--- src/rtl/regfile_dbg_port.sv ---
// Register-file debug engine: streams x0..x31 out (dump) or writes a word stream
// into x1..x31 (load) while the core is stalled.
module regfile_dbg_port #(
    parameter int NUM_REGS = 32,
    parameter int ADDR_W   = 5,
    parameter int DATA_W   = 32
) (
    input  logic              clk_i,
    input  logic              rst_ni,
    input  logic              start_i,
    input  logic              mode_i,
    input  logic              abort_i,
    output logic              busy_o,
    output logic              done_o,
    output logic [ADDR_W-1:0] rf_raddr_o,
    input  logic [DATA_W-1:0] rf_rdata_i,
    output logic [ADDR_W-1:0] rf_waddr_o,
    output logic [DATA_W-1:0] rf_wdata_o,
    output logic              rf_wren_o,
    output logic              dump_valid_o,
    input  logic              dump_ready_i,
    output logic [ADDR_W-1:0] dump_addr_o,
    output logic [DATA_W-1:0] dump_data_o,
    input  logic              load_valid_i,
    output logic              load_ready_o,
    input  logic [DATA_W-1:0] load_data_i
);

    typedef enum logic [2:0] {
        S_IDLE,
        S_DUMP_RD,
        S_DUMP_OUT,
        S_LOAD,
        S_DONE
    } state_t;

    localparam logic [ADDR_W-1:0] LAST_IDX = ADDR_W'(NUM_REGS - 1);

    state_t              state_q, state_d;
    logic [ADDR_W-1:0]   cnt_q, cnt_d;
    logic [ADDR_W-1:0]   dump_addr_q, dump_addr_d;
    logic [DATA_W-1:0]   dump_data_q, dump_data_d;
    logic                wren_q, wren_d;
    logic [ADDR_W-1:0]   waddr_q, waddr_d;
    logic [DATA_W-1:0]   wdata_q, wdata_d;
    logic                load_hs;

    always_ff @(posedge clk_i or negedge rst_ni) begin
        if (!rst_ni) begin
            state_q     <= S_IDLE;
            cnt_q       <= '0;
            dump_addr_q <= '0;
            dump_data_q <= '0;
            wren_q      <= 1'b0;
            waddr_q     <= '0;
            wdata_q     <= '0;
        end else begin
            state_q     <= state_d;
            cnt_q       <= cnt_d;
            dump_addr_q <= dump_addr_d;
            dump_data_q <= dump_data_d;
            wren_q      <= wren_d;
            waddr_q     <= waddr_d;
            wdata_q     <= wdata_d;
        end
    end

    // A load word accepted in the abort cycle is still written on the next cycle.
    assign load_hs = (state_q == S_LOAD) && load_valid_i;

    always_comb begin
        state_d     = state_q;
        cnt_d       = cnt_q;
        dump_addr_d = dump_addr_q;
        dump_data_d = dump_data_q;
        wren_d      = 1'b0;
        waddr_d     = waddr_q;
        wdata_d     = wdata_q;

        if (load_hs) begin
            wren_d  = 1'b1;
            waddr_d = cnt_q;
            wdata_d = load_data_i;
        end

        unique case (state_q)
            S_IDLE: begin
                if (start_i) begin
                    if (mode_i) begin
                        state_d = S_LOAD;
                        cnt_d   = ADDR_W'(1);
                    end else begin
                        state_d = S_DUMP_RD;
                        cnt_d   = '0;
                    end
                end
            end
            S_DUMP_RD: begin
                dump_data_d = rf_rdata_i;
                dump_addr_d = cnt_q;
                state_d     = S_DUMP_OUT;
            end
            S_DUMP_OUT: begin
                if (dump_ready_i) begin
                    if (cnt_q == LAST_IDX) begin
                        state_d = S_DONE;
                    end else begin
                        cnt_d   = cnt_q + ADDR_W'(1);
                        state_d = S_DUMP_RD;
                    end
                end
            end
            S_LOAD: begin
                if (load_valid_i) begin
                    if (cnt_q == LAST_IDX) begin
                        state_d = S_DONE;
                    end else begin
                        cnt_d = cnt_q + ADDR_W'(1);
                    end
                end
            end
            S_DONE: begin
                state_d = S_IDLE;
            end
            default: begin
                state_d = S_IDLE;
            end
        endcase

        // Abort overrides every transition, including a start request in IDLE.
        if (abort_i) begin
            state_d = S_IDLE;
            cnt_d   = cnt_q;
        end
    end

    assign busy_o       = (state_q != S_IDLE);
    assign done_o       = (state_q == S_DONE);
    assign rf_raddr_o   = cnt_q;
    assign rf_waddr_o   = waddr_q;
    assign rf_wdata_o   = wdata_q;
    assign rf_wren_o    = wren_q;
    assign dump_valid_o = (state_q == S_DUMP_OUT);
    assign dump_addr_o  = dump_addr_q;
    assign dump_data_o  = dump_data_q;
    assign load_ready_o = (state_q == S_LOAD);

endmodule

--- config.mk ---
export PLATFORM = asap7
export DESIGN_NAME = regfile_dbg_port
export DESIGN_NICKNAME = d
export VERILOG_FILES = /design/src/rtl/regfile_dbg_port.sv
export SDC_FILE = /design/constraint.sdc
export NUM_CORES = 1
export LEC_CHECK = 0
export BUFFER_PORTS_ARGS = -buffer_cell BUFx2_ASAP7_75t_R
export CAP_MARGIN = 20
export CORE_AREA = 1 1 13.6 11.3
export CORNER = BC
export CTS_CLUSTER_DIAMETER = 10
export CTS_CLUSTER_SIZE = 30
export DETAILED_ROUTE_END_ITERATION = 8
export DIE_AREA = 0 0 14.6 12.3
export PLACE_DENSITY_LB_ADDON = 0.08
export RECOVER_POWER = 50
export SLEW_MARGIN = 5
export SYNTH_ARGS = -nofsm -noshare
export SYNTH_HDL_FRONTEND = slang
export SYNTH_SLANG_ARGS = --single-unit
--- constraint.sdc ---
# times in ps, capacitances in fF
create_clock -name clk_i -period 270 [get_ports clk_i]
set_clock_uncertainty 5 [all_clocks]
set_input_delay 81 -clock clk_i [delete_from_list [all_inputs] [get_ports clk_i]]
set_output_delay 81 -clock clk_i [all_outputs]
set_load 1 [all_outputs]
Word-level counts from Yosys, hierarchy flattened. Cells that the tools add are included.

Eq/ne operators: 12. Mux-type cells: 15. $add $sub $neg: 1. Bitwise gates (word level): 1. Reduce and logical (&&, ||, !) cells: 6.

Operator list (number): $mux W5 (4); $mux W3 (6); $pmux W5 S3 (1); $pmux W3 S4 (1); $eq A3 B2 Y1 const B (2); $ne A3 B2 Y1 const B (2); $ne A3 B3 Y1 const B (2); $reduce_bool A3 Y1 (2); $add A5 B1 Y5 const B (1); $eq A5 B5 Y1 const B (1); $reduce_and A5 Y1 (1); $ne A2 B2 Y1 const B (2); $reduce_and A4 Y1 (1); $eq A3 B1 Y1 const B (1); $eq A3 B3 Y1 const B (1); $logic_not A3 Y1 (1); $mux W1 (2); $mux W2 (1); $ne A2 B1 Y1 const B (1); $logic_and A1 B1 Y1 (1); $not A1 Y1 (1).

Flip-flop bits (word level): 83. Input bits: 71. Word-level logic and storage cells: 42.

Depth between registers and ports, before layout. Gate-level depths: netlist (run 1).

Word-level depth: 5. Mapped depth: 6. Gate-level depth less buffers: 5.

Least setup slack after synthesis (run 1). OpenSTA, ideal clock, no wires.

Kind: reg-to-output. Start point: register state_q[0]. End point: output load_ready_o. Stages on the path, launching flop included: 5. Data required time: 184.0 ps. Buffers on the path: 2. Setup slack: 38.8 ps. Data arrival time: 145.2 ps. Path through: DFFASRHQNx1 > INVx1 > AND3x1 > BUFx2 > BUFx2.

Cells in the longest elaborated chain, start to end: 1.

RTL lines: from (decl) (line 39) `state_t state_q, state_d;`; from (signal assigned) (line 58) `state_q <= state_d;`; $eq A3 B2 Y1 (line 146) `assign load_ready_o = (state_q == S_LOAD);`; to (decl) (line 25) `output logic load_ready_o,`.

No other way between the ends.

Final worst setup path (run 1).
Start point: register state_q[2]. End point: output done_o.

Cells in the longest elaborated chain, start to end: 1.

RTL lines: $eq A3 B3 Y1 (line 138) `assign done_o = (state_q == S_DONE);`; to (decl) (line 14) `output logic done_o,`.

No other way between the ends.

==> results.cfg, run 1 <==
[outcome]
outcome = finished, final reports clean

[drt]
via_count = 4244
wl_m2_um = 451
detail-route-antenna-nets = 0
m3_wirelength_um = 560
route.detailed.drc = 0
drt_iter0_drc = 141
m4_wirelength_um = 129
routed_wire_length_per_instance_um = 1.76
routed_wirelength_mm = 1.24
firstDrtPassIters = 2
avgViaCountPerCell = 6.04

[cts]
clock_tree_from_tritoncts = built
cts_hold_buffers = 0
post_cts_resized = 0
worstSkewPairLatency_ps = 48
clock_tree.buffer_depth = 2
post_cts.repair.setup_buffers = 0
cts.clk_slew.worst_paths_ps = 19
clkSinkCount = 83
cts_max_level = 3
cts_root_buf = BUFx4
tritoncts.num_buffers = 9

[placed_design]
detailedPlacementHpwl_um = 924
io_buffers = 154
globalplace.congestion = 0.547
placedInstanceArea_sq_um = 71.7
post-place-cells = 688
dpl_worst_slack_ps = 38.3

[sta]
setup_ws_ps = 12.5
fin_crit_sh_pct = 95.4
grt_setup_unrepaired = no
worstMarginPinSlew_ps = 136
maximum_clock_frequency_mhz = 3880
finalSetupTns_ps = 0
final_max_slew_viol_count = 0
post_layout_min_period_ps = 257
total_of_endpoints_with_negative_setup_slack_in_the_final_report = 0
relSlewSlack_pct = 57.5
hold_vio_cnt_final = 0

[pwr]
combPwrFrac_pct = 42.8
total_leakage_power_nw = 31.4
power_density_nw_per_um2 = 27300
power_frac_clock_pct = 14.9
netSwitchingFraction_pct = 33.2
ir_worst_vdd_v = 0.00594
switching_power_total_w = 0.000664
internal_power_w = 0.00133
share_seq_of_total_power_pct = 42.2

[synthesis]
synth.cell_area_sq_um = 56.0
postSynthRegisterBits = 83
yosys-top-cells-area = DFFASRHQNx1 (56%), AO21x1 (12%), INVx1 (7.0%)
synth.largest_area_cell = DFFASRHQNx1
yosysSeqAreaShare_pct = 56.2
synthesized_area_per_cell_sq_um = 0.142
synth.lib_cells_used.distinct = 25
yosys_warnings = 1
syn_inst = 393
yosysTopAreaCellShare_pct = 56.2

[setup_path]
worstSetupEndpointType = output pin
crit_path_top_delay_cell = DFFASRHQNx1
timing.critical_path.fanout_max = 10
worst_ep_required_time_ps = 184
path_cells = INVx1 > AND3x1 > BUFx2
setup.worst_path.start_class = flip-flop
cp_data_arrival_time_ps = 171
critical_path_class = reg2out
critical-path-top-delay-family = flip-flops
buffers_plus_inverters_on_the_worst_setup_path = 2
timing.critical_path.slowest_cell_delay_ps = 66

[final_layout]
final_design_area_no_fill_sq_um = 73.2
post_route_cells_drive_above_1_share_pct = 32.3
final_cell_mix = BUFx2 (161), INVx1 (89), DFFASRHQNx1 (83), TIEHIx1 (83), AO21x1 (74)
layout-area-overhead-vs-synth_pct = 30.7
final_cells = 703
layout_commonest_cell = BUFx2
design.final.nets = 696
diodes = 0

[grt]
maximum_number_of_pins_on_one_net_before_global_route_repair = 41
grt_overflow_total = 0
grt_pass1_wl_mm = 1.96
first_global_vias = 4182
grt.total_usage_pct = 8.57

[floorplan]
initial_utilization_pct = 44.7
floorplan_die_area_sq_um = 180
total_core_area_sq_um = 125
die_w_um = 14.6
fp-row-count = 37
pin_count = 155
fp.dieH_um = 12.3

[worst_hold_path]
hold_path_class = in2reg

[run]
drv.max_cap_violation_count = 0
-- layout make-up --
class | count | area (sq um)
timing repair buffer | 164 | 12.1
tie | 83 | 3.63
inverter | 89 | 3.89
fill | 716 | 52.0
clock buffer | 14 | 1.65
clock inverter | 1 | 0.0729
sequential | 83 | 31.5
multi-input combinational | 195 | 18.2
tap | 74 | 2.16
-- power groups by stage --
stage	registers [W]	clock network (W)	logic [W]
finish	0.000844	0.000298	0.000856
global route	0.000856	0.000317	0.000909
CTS	0.000846	0.000305	0.000869
detailed placement	0.000858	0	0.000864
global placement	0.000855	0	0.000859
floorplan	0.000839	0	0.000581
-- final timing paths --
path	cells after the start	end	from	slack (ps)
worst max-delay path	3	done_o	state_q[2]$_DFFE_PN0P_	13
worst min-delay path	2	dump_data_o[16]$_DFFE_PN0P_	rf_rdata_i[16]	38
worst max register to register	6	rf_wdata_o[31]$_DFFE_PN0P_	state_q[0]$_DFFE_PN0P_	22
worst min register to register	2	rf_wdata_o[9]$_DFFE_PN0P_	rf_wdata_o[9]$_DFFE_PN0P_	43
max in group asynchronous	2	rf_wdata_o[13]$_DFFE_PN0P_	rst_ni	120
min in group asynchronous	1	rf_wdata_o[3]$_DFFE_PN0P_	rst_ni	38
-- worst register-to-register path, stage by stage, from the launching register on --
cell and delay, ps:
DFFASRHQNx1 56, INVx1 20, AND3x1 20, BUFx2 48
NAND2x1 32, BUFx3 31, AO21x1 25
-- per-layer routing --
| layer | vias up | global-route usage [%] | share of wire (%) |
|---|---|---|---|
| M4 | 110 | 3.89 | 10 |
| M6 | 0 | 0 | 0 |
| M3 | 292 | 16.0 | 45 |
| M1 | 1609 | - | - |
| M2 | 2233 | 18.5 | 36 |
| M5 | 0 | 4.13 | 8.0 |
| M7 | - | 0 | 0 |
-- Yosys cell counts --
cell	n
BUFx2	21
TIEHIx1	1
OR3x2	1
AND3x1	38
AND2x2	3
AO32x1	2
OAI22x1	1
NOR3x1	2
NAND2x1	10
OR2x4	1
AO21x2	1
AO21x1	74
NOR2x1	35
AOI211x1	1
BUFx6f	2
OA21x2	12
OA211x2	4
OAI21x1	4
INVx1	89
BUFx12f	2
DFFASRHQNx1	83
OR3x1	2
AO211x2	1
OR5x1	2
AO31x2	1
-- stage by stage --
stage	power, W	hold WS (ps)	util (%)
detailed placement	0.00172	42.8	57.3
finish	0.00200	38.1	58.5
global route	0.00208	35.0	58.5
global placement	0.00171	42.7	57.3
CTS	0.00202	37.5	58.6
floorplan	0.00142	43.8	-
-- sequential cells by signal (all words and copies together) (netlist names) --
register     cells
dump_addr_o      5
dump_data_o     32
rf_raddr_o       5
rf_waddr_o       5
rf_wdata_o      32
rf_wren_o        1
state_q          3
-- logic make-up after synthesis --
family	after synthesis	synth area share [%]
DFF	83	56.2
AOI/OAI and AO/OA	101	17.4
other	1	0.0781
buffers and inverters	114	11.1
and+or+nand+nor	94	15.1
Note: power is estimated with default switching activity, not from simulation.
==> run 2, diff against run 1 <==
--- a/config.mk
+++ b/config.mk
@@ -5,14 +5,15 @@
 export SDC_FILE = /design/constraint.sdc
 export NUM_CORES = 1
 export LEC_CHECK = 0
+export ABC_AREA = 1
 export BUFFER_PORTS_ARGS = -buffer_cell BUFx2_ASAP7_75t_R
 export CAP_MARGIN = 20
-export CORE_AREA = 1 1 13.6 11.3
+export CORE_AREA = 0.5 0.5 13.4 11
 export CORNER = BC
 export CTS_CLUSTER_DIAMETER = 10
 export CTS_CLUSTER_SIZE = 30
 export DETAILED_ROUTE_END_ITERATION = 8
-export DIE_AREA = 0 0 14.6 12.3
+export DIE_AREA = 0 0 13.9 11.5
 export PLACE_DENSITY_LB_ADDON = 0.08
 export RECOVER_POWER = 50
 export SLEW_MARGIN = 5
==> run 2 against run 1 <==
- sequential share of layout area down 1.7 points
- global-route usage is 0.51 points higher
- critical path type unchanged
- die area decreased by 11%
- critical endpoint is now load_ready_o
- largest power group unchanged
==> results.cfg, run 2 <==
[sta]
grt_setup_unrepaired = no
final_max_slew_viol_count = 0
worstMarginPinSlew_ps = 144
finalSetupTns_ps = 0
hold_vio_cnt_final = 0
relSlewSlack_pct = 54.9
fin_crit_sh_pct = 97.1
total_of_endpoints_with_negative_setup_slack_in_the_final_report = 0
post_layout_min_period_ps = 262
maximum_clock_frequency_mhz = 3810

[drt]
routed_wirelength_mm = 1.15
firstDrtPassIters = 3
routed_wire_length_per_instance_um = 1.58
drt_iter0_drc = 96
avgViaCountPerCell = 5.79
m4_wirelength_um = 121
detail-route-antenna-nets = 0
via_count = 4212
wl_m2_um = 432
route.detailed.drc = 0
m3_wirelength_um = 536

[grt]
maximum_number_of_pins_on_one_net_before_global_route_repair = 59
grt.total_usage_pct = 9.09
grt_pass1_wl_mm = 1.88
grt_overflow_total = 0
first_global_vias = 4292

[placed_design]
io_buffers = 154
post-place-cells = 709
globalplace.congestion = 0.563
detailedPlacementHpwl_um = 854

[cts]
clock_tree.buffer_depth = 2
cts.clk_slew.worst_paths_ps = 19
cts_root_buf = BUFx4
cts_max_level = 3
clkSinkCount = 83
cts_hold_buffers = 0
worstSkewPairLatency_ps = 48
tritoncts.num_buffers = 9
clock_tree_from_tritoncts = built

[synthesis]
yosysSeqAreaShare_pct = 53.8
synthesized_area_per_cell_sq_um = 0.143
syn_inst = 409
post-synth-top-count-cell = INVx1
top_cell_types_by_occurrence_after_synthesis = INVx1 (85), DFFASRHQNx1 (83), AO21x1 (56)
synth.lib_cells_used.distinct = 24
synth_flop_cell = DFFASRHQNx1
yosysTopAreaCellShare_pct = 53.8
synth.cell_area_sq_um = 58.5
postSynthRegisterBits = 83
synth.largest_area_cell = DFFASRHQNx1
ys_async_sr_fraction_pct = 100
yosys-top-cells-area = DFFASRHQNx1 (54%), AO21x1 (8.4%), NOR2x1 (7.8%)
yosys_warnings = 1

[final_layout]
diodes = 0
final_cells = 728
layout-area-overhead-vs-synth_pct = 30.1
area_occupied_by_registers_sq_um = 31.5
layout_commonest_cell = BUFx2
design.final.nets = 718
final_cell_mix = BUFx2 (160), INVx1 (86), DFFASRHQNx1 (83), TIEHIx1 (83), AO21x1 (56)
multi_input_area_sq_um = 20.4
post_route_cells_drive_above_1_share_pct = 34.0
fillCellCount = 783

[floorplan]
die_w_um = 13.9
fp-row-count = 38
initial_utilization_pct = 44.3
pin_count = 155
total_core_area_sq_um = 132
fp.dieH_um = 11.5
floorplan_die_area_sq_um = 160

[setup_path]
cp_data_arrival_time_ps = 176
worst_ep_required_time_ps = 184
timing.critical_path.slowest_cell_delay_ps = 61
critical_path_class = reg2out
path_cells = INVx1 > AND3x1 > BUFx2
critPathLaunch = state_q[1]$_DFFE_PN0P_
r2r_end = rf_wdata_o[22]$_DFFE_PN0P_
reg2reg_from = state_q[2]$_DFFE_PN0P_
setup.worst_path.start_class = flip-flop
timing.critical_path.fanout_max = 4
ff2ff_path_depth = 8
crit_path_top_delay_cell = DFFASRHQNx1
critical_path.endpoint = load_ready_o
worstSetupEndpointType = output pin
timing.reg2reg.setup_slack_ps = 35

[pwr]
total_leakage_power_nw = 33.8
ir_worst_vdd_v = 0.00641
power_density_nw_per_um2 = 30600

[worst_hold_path]
hold_path_class = in2async

[outcome]
outcome = finished, final reports clean

[run]
drv.max_cap_violation_count = 0
## run 2: changes by cell type after synthesis, sizes merged, moves of 4 or more
cell,previous run,this run
OA21,12,0
BUF,25,20
NAND3,0,6
NOR2,35,55
AOI21,0,5
INV,89,93
NAND2,10,19
OAI21,4,9
## run 2: worst min path at each step
stage,endpoint,cells after the start,slack [ps]
detailed placement,dump_addr_o[3]$_DFFE_PN0P_,2,43
global route,dump_data_o[31]$_DFFE_PN0P_,1,30
global placement,dump_data_o[19]$_DFFE_PN0P_,2,43
finish,dump_data_o[2]$_DFFE_PN0P_,1,32
CTS,dump_data_o[31]$_DFFE_PN0P_,1,31
floorplan,dump_data_o[0]$_DFFE_PN0P_,2,44
## run 2: power breakdown
part	internal, W	switching (W)
clock	0.000172	0.000159
combinational	0.000551	0.000574
sequential	0.000741	0.000129
## run 2: critical path, delay by kind of cell (launching register included)
family,cells,cell delay [ps]
buf+inv,2,37
simple gates,1,29
flops,1,61
## run 2: metal layers
metal | share of wire [%] | global-route usage, %
M3 | 47 | 17.4
M7 | 0 | 0
M5 | 5.0 | 3.47
M4 | 11 | 4.41
M2 | 38 | 19.9
M6 | 0 | 0
## run 2: area by class of cell
cell class                 instances  share of cell area (%)
clock buffer                      14                    2.38
tap                               76                    2.91
multi-input combinational        212                    26.9
sequential                        83                    41.3
inverter                          93                    5.52
tie                               83                    4.77
timing repair buffer             165                    16.0
clock inverter                     2                   0.230
## run 2: repair_timing
action                                  4_1_cts  5_1_grt
gates resized for setup                       1        1
endpoints found under the setup margin        2        1
setup buffers                                 1        2
pin swaps                                     0        0
## run 2: cells by family after synthesis
kind of cell	Yosys count	share of synthesized area, %
flip-flops	83	53.8
AO/OA/AOI/OAI	91	14.9
AND/OR/NAND/NOR	121	20.1
buffers and inverters	113	11.2
other	1	0.0748
## run 2: through the flow
| step | utilization, % | power, W | setup slack, ps | hold slack [ps] | instance area, sq um |
|---|---|---|---|---|---|
| global placement | 56.2 | 0.00200 | 47.0 | 42.6 | 74.1 |
| finish | 57.7 | 0.00233 | 7.82 | 31.8 | 76.1 |
| CTS | 57.8 | 0.00235 | 5.14 | 31.4 | 76.2 |
| global route | 57.7 | 0.00242 | 0.991 | 29.8 | 76.1 |
| detailed placement | 56.2 | 0.00201 | 44.9 | 42.7 | 74.1 |
| floorplan | - | 0.00171 | 62.9 | 43.8 | 62.1 |
==> run 3, diff against run 2 <==
--- a/config.mk
+++ b/config.mk
@@ -6,14 +6,14 @@
 export NUM_CORES = 1
 export LEC_CHECK = 0
 export ABC_AREA = 1
-export BUFFER_PORTS_ARGS = -buffer_cell BUFx2_ASAP7_75t_R
+export BUFFER_PORTS_ARGS = -buffer_cell BUFx3_ASAP7_75t_R
 export CAP_MARGIN = 20
-export CORE_AREA = 0.5 0.5 13.4 11
+export CORE_AREA = 0.5 0.5 12.7 10.5
 export CORNER = BC
 export CTS_CLUSTER_DIAMETER = 10
 export CTS_CLUSTER_SIZE = 30
 export DETAILED_ROUTE_END_ITERATION = 8
-export DIE_AREA = 0 0 13.9 11.5
+export DIE_AREA = 0 0 13.2 11
 export PLACE_DENSITY_LB_ADDON = 0.08
 export RECOVER_POWER = 50
 export SLEW_MARGIN = 5
==> run 3 against run 2 <==
- clock power shrank 11%
- cell area grew 1.7%
- highest routed layer unchanged
- critical path depth grew 1
- non-clock buffer count shrank 3
- power grew 1.5%
==> results.cfg, run 3 (synthesized netlist as in run 2, its figures left out) <==
[run]
drv.max_cap_violation_count = 0

[worst_hold_path]
hold_path_class = in2reg

[final_layout]
diodes = 0
final_design_area_no_fill_sq_um = 77.4
final_util_pct = 65.5
design.final.nets = 715
layout-area-overhead-vs-synth_pct = 32.3
post_route_cells_drive_above_1_share_pct = 33.3
final_cell_mix = BUFx3 (142), INVx1 (87), DFFASRHQNx1 (83), TIEHIx1 (83), AO21x1 (56)
fillCellCount = 678
layout_commonest_cell = BUFx3

[setup_path]
critical-path-top-delay-family = flip-flops
timing.critical_path.fanout_max = 4
timing.critical_path.slowest_cell_delay_ps = 60
buffers_plus_inverters_on_the_worst_setup_path = 2
worstSetupEndpointType = output pin
path_cells = NAND2x2 > NOR2x2 > INVx2 > BUFx3
cp_data_arrival_time_ps = 171
setup.worst_path.start_class = flip-flop
worst_ep_required_time_ps = 184
critical_path_class = reg2out
crit_path_top_delay_cell = DFFASRHQNx1

[pwr]
total_leakage_power_nw = 36.2
power_density_nw_per_um2 = 30500
ir_worst_vdd_v = 0.00610

[sta]
final_max_slew_viol_count = 0
post_layout_min_period_ps = 257
relSlewSlack_pct = 28.3
fin_crit_sh_pct = 95.3
worstMarginPinSlew_ps = 229
total_of_endpoints_with_negative_setup_slack_in_the_final_report = 0
grt_setup_unrepaired = no
finalHoldWorstSlack_ps = 38.4
hold_vio_cnt_final = 0
finalSetupTns_ps = 0
maximum_clock_frequency_mhz = 3890

[placed_design]
placedInstanceArea_sq_um = 75.9
globalplace.congestion = 0.543
io_buffers = 154
detailedPlacementHpwl_um = 843

[cts]
clock_tree_from_tritoncts = built
cts_root_buf = BUFx4
clock_tree.buffer_depth = 2
clkSinkCount = 83
cts_hold_buffers = 0
cts.clk_slew.worst_paths_ps = 19
cts_max_level = 3
tritoncts.num_buffers = 9
worstSkewPairLatency_ps = 47

[floorplan]
die_w_um = 13.2
floorplan_die_area_sq_um = 145
total_core_area_sq_um = 118
fp.dieH_um = 11
initial_utilization_pct = 49.5
pin_count = 155
fp-row-count = 36

[grt]
grt_pass1_wl_mm = 1.87
grt.total_usage_pct = 9.86
first_global_vias = 4182
maximum_number_of_pins_on_one_net_before_global_route_repair = 46
grt_overflow_total = 0

[drt]
via_count = 4205
routed_wire_length_per_instance_um = 1.55
firstDrtPassIters = 3
detail-route-antenna-nets = 0
route.detailed.drc = 0
routed_wirelength_mm = 1.12
drt_iter0_drc = 122
avgViaCountPerCell = 5.83

[outcome]
outcome = finished, final reports clean
==> run 3: final cells by class <==
cell class	count	area [sq um]	area share (%)
Multi-Input combinational cell	212	20.3	26.3
Sequential cell	83	31.5	40.7
Clock inverter	5	0.423	0.546
Tie cell	83	3.63	4.69
Timing Repair Buffer	162	14.0	18.0
Tap cell	72	2.10	2.71
Inverter	93	4.17	5.39
Clock buffer	11	1.33	1.71
==> run 3: metal layers <==
metal / GRT usage [%] / vias to the layer above / wire length (um)
M7: 0 / - / 0
M6: 0 / 0 / 0
M5: 3.67 / 0 / 58
M4: 3.86 / 91 / 126
M3: 18.2 / 288 / 519
M2: 23.3 / 2185 / 416
M1: - / 1641 / -
==> run 3: report_power, final <==
part | switching, W | internal [W] | total (W) | leakage, nW
sequential | 0.000128 | 0.000740 | 0.000868 | 9.35
clock | 0.000162 | 0.000133 | 0.000295 | 1.38
combinational | 0.000578 | 0.000622 | 0.00120 | 25.4
total | 0.000867 | 0.00150 | 0.00236 | 36.2
==> run 3: repair_timing <==
action,CTS,global route
resized for setup,0,1
setup endpoints to repair,0,2
setup buffers,0,2
==> run 3: final timing paths <==
kind                                        startpoint                     endpoint  slack, ps  cells after the start
hold reg to reg            dump_data_o[12]$_DFFE_PN0P_  dump_data_o[12]$_DFFE_PN0P_         43                      2
hold / removal                          load_data_i[4]    rf_wdata_o[4]$_DFFE_PN0P_         38                      2
max in group asynchronous                       rst_ni   rf_wdata_o[22]$_DFFE_PN0P_        119                      2
setup / recovery                state_q[2]$_DFFE_PN0P_                       busy_o         13                      4
setup reg to reg                state_q[2]$_DFFE_PN0P_   dump_addr_o[2]$_DFFE_PN0P_         16                      5
min in group asynchronous                       rst_ni  dump_data_o[30]$_DFFE_PN0P_         41                      1
==> run 3: worst register-to-register path, stage delays in order, from the launching register on <==
cell	delay [ps]
DFFASRHQNx1	60
NAND2x2	24
INVx1	13
NAND2x1	100
NOR2x1	26
AO21x1	21
==> run 3: stage by stage <==
stage	setup slack (ps)	power, W	std cells
after floorplan	62.9	0.00171	491
after global routing	4.86	0.00245	721
after CTS	0.789	0.00239	719
after detailed placement	54.9	0.00210	703
after global placement	57.7	0.00208	703
final	12.6	0.00236	721
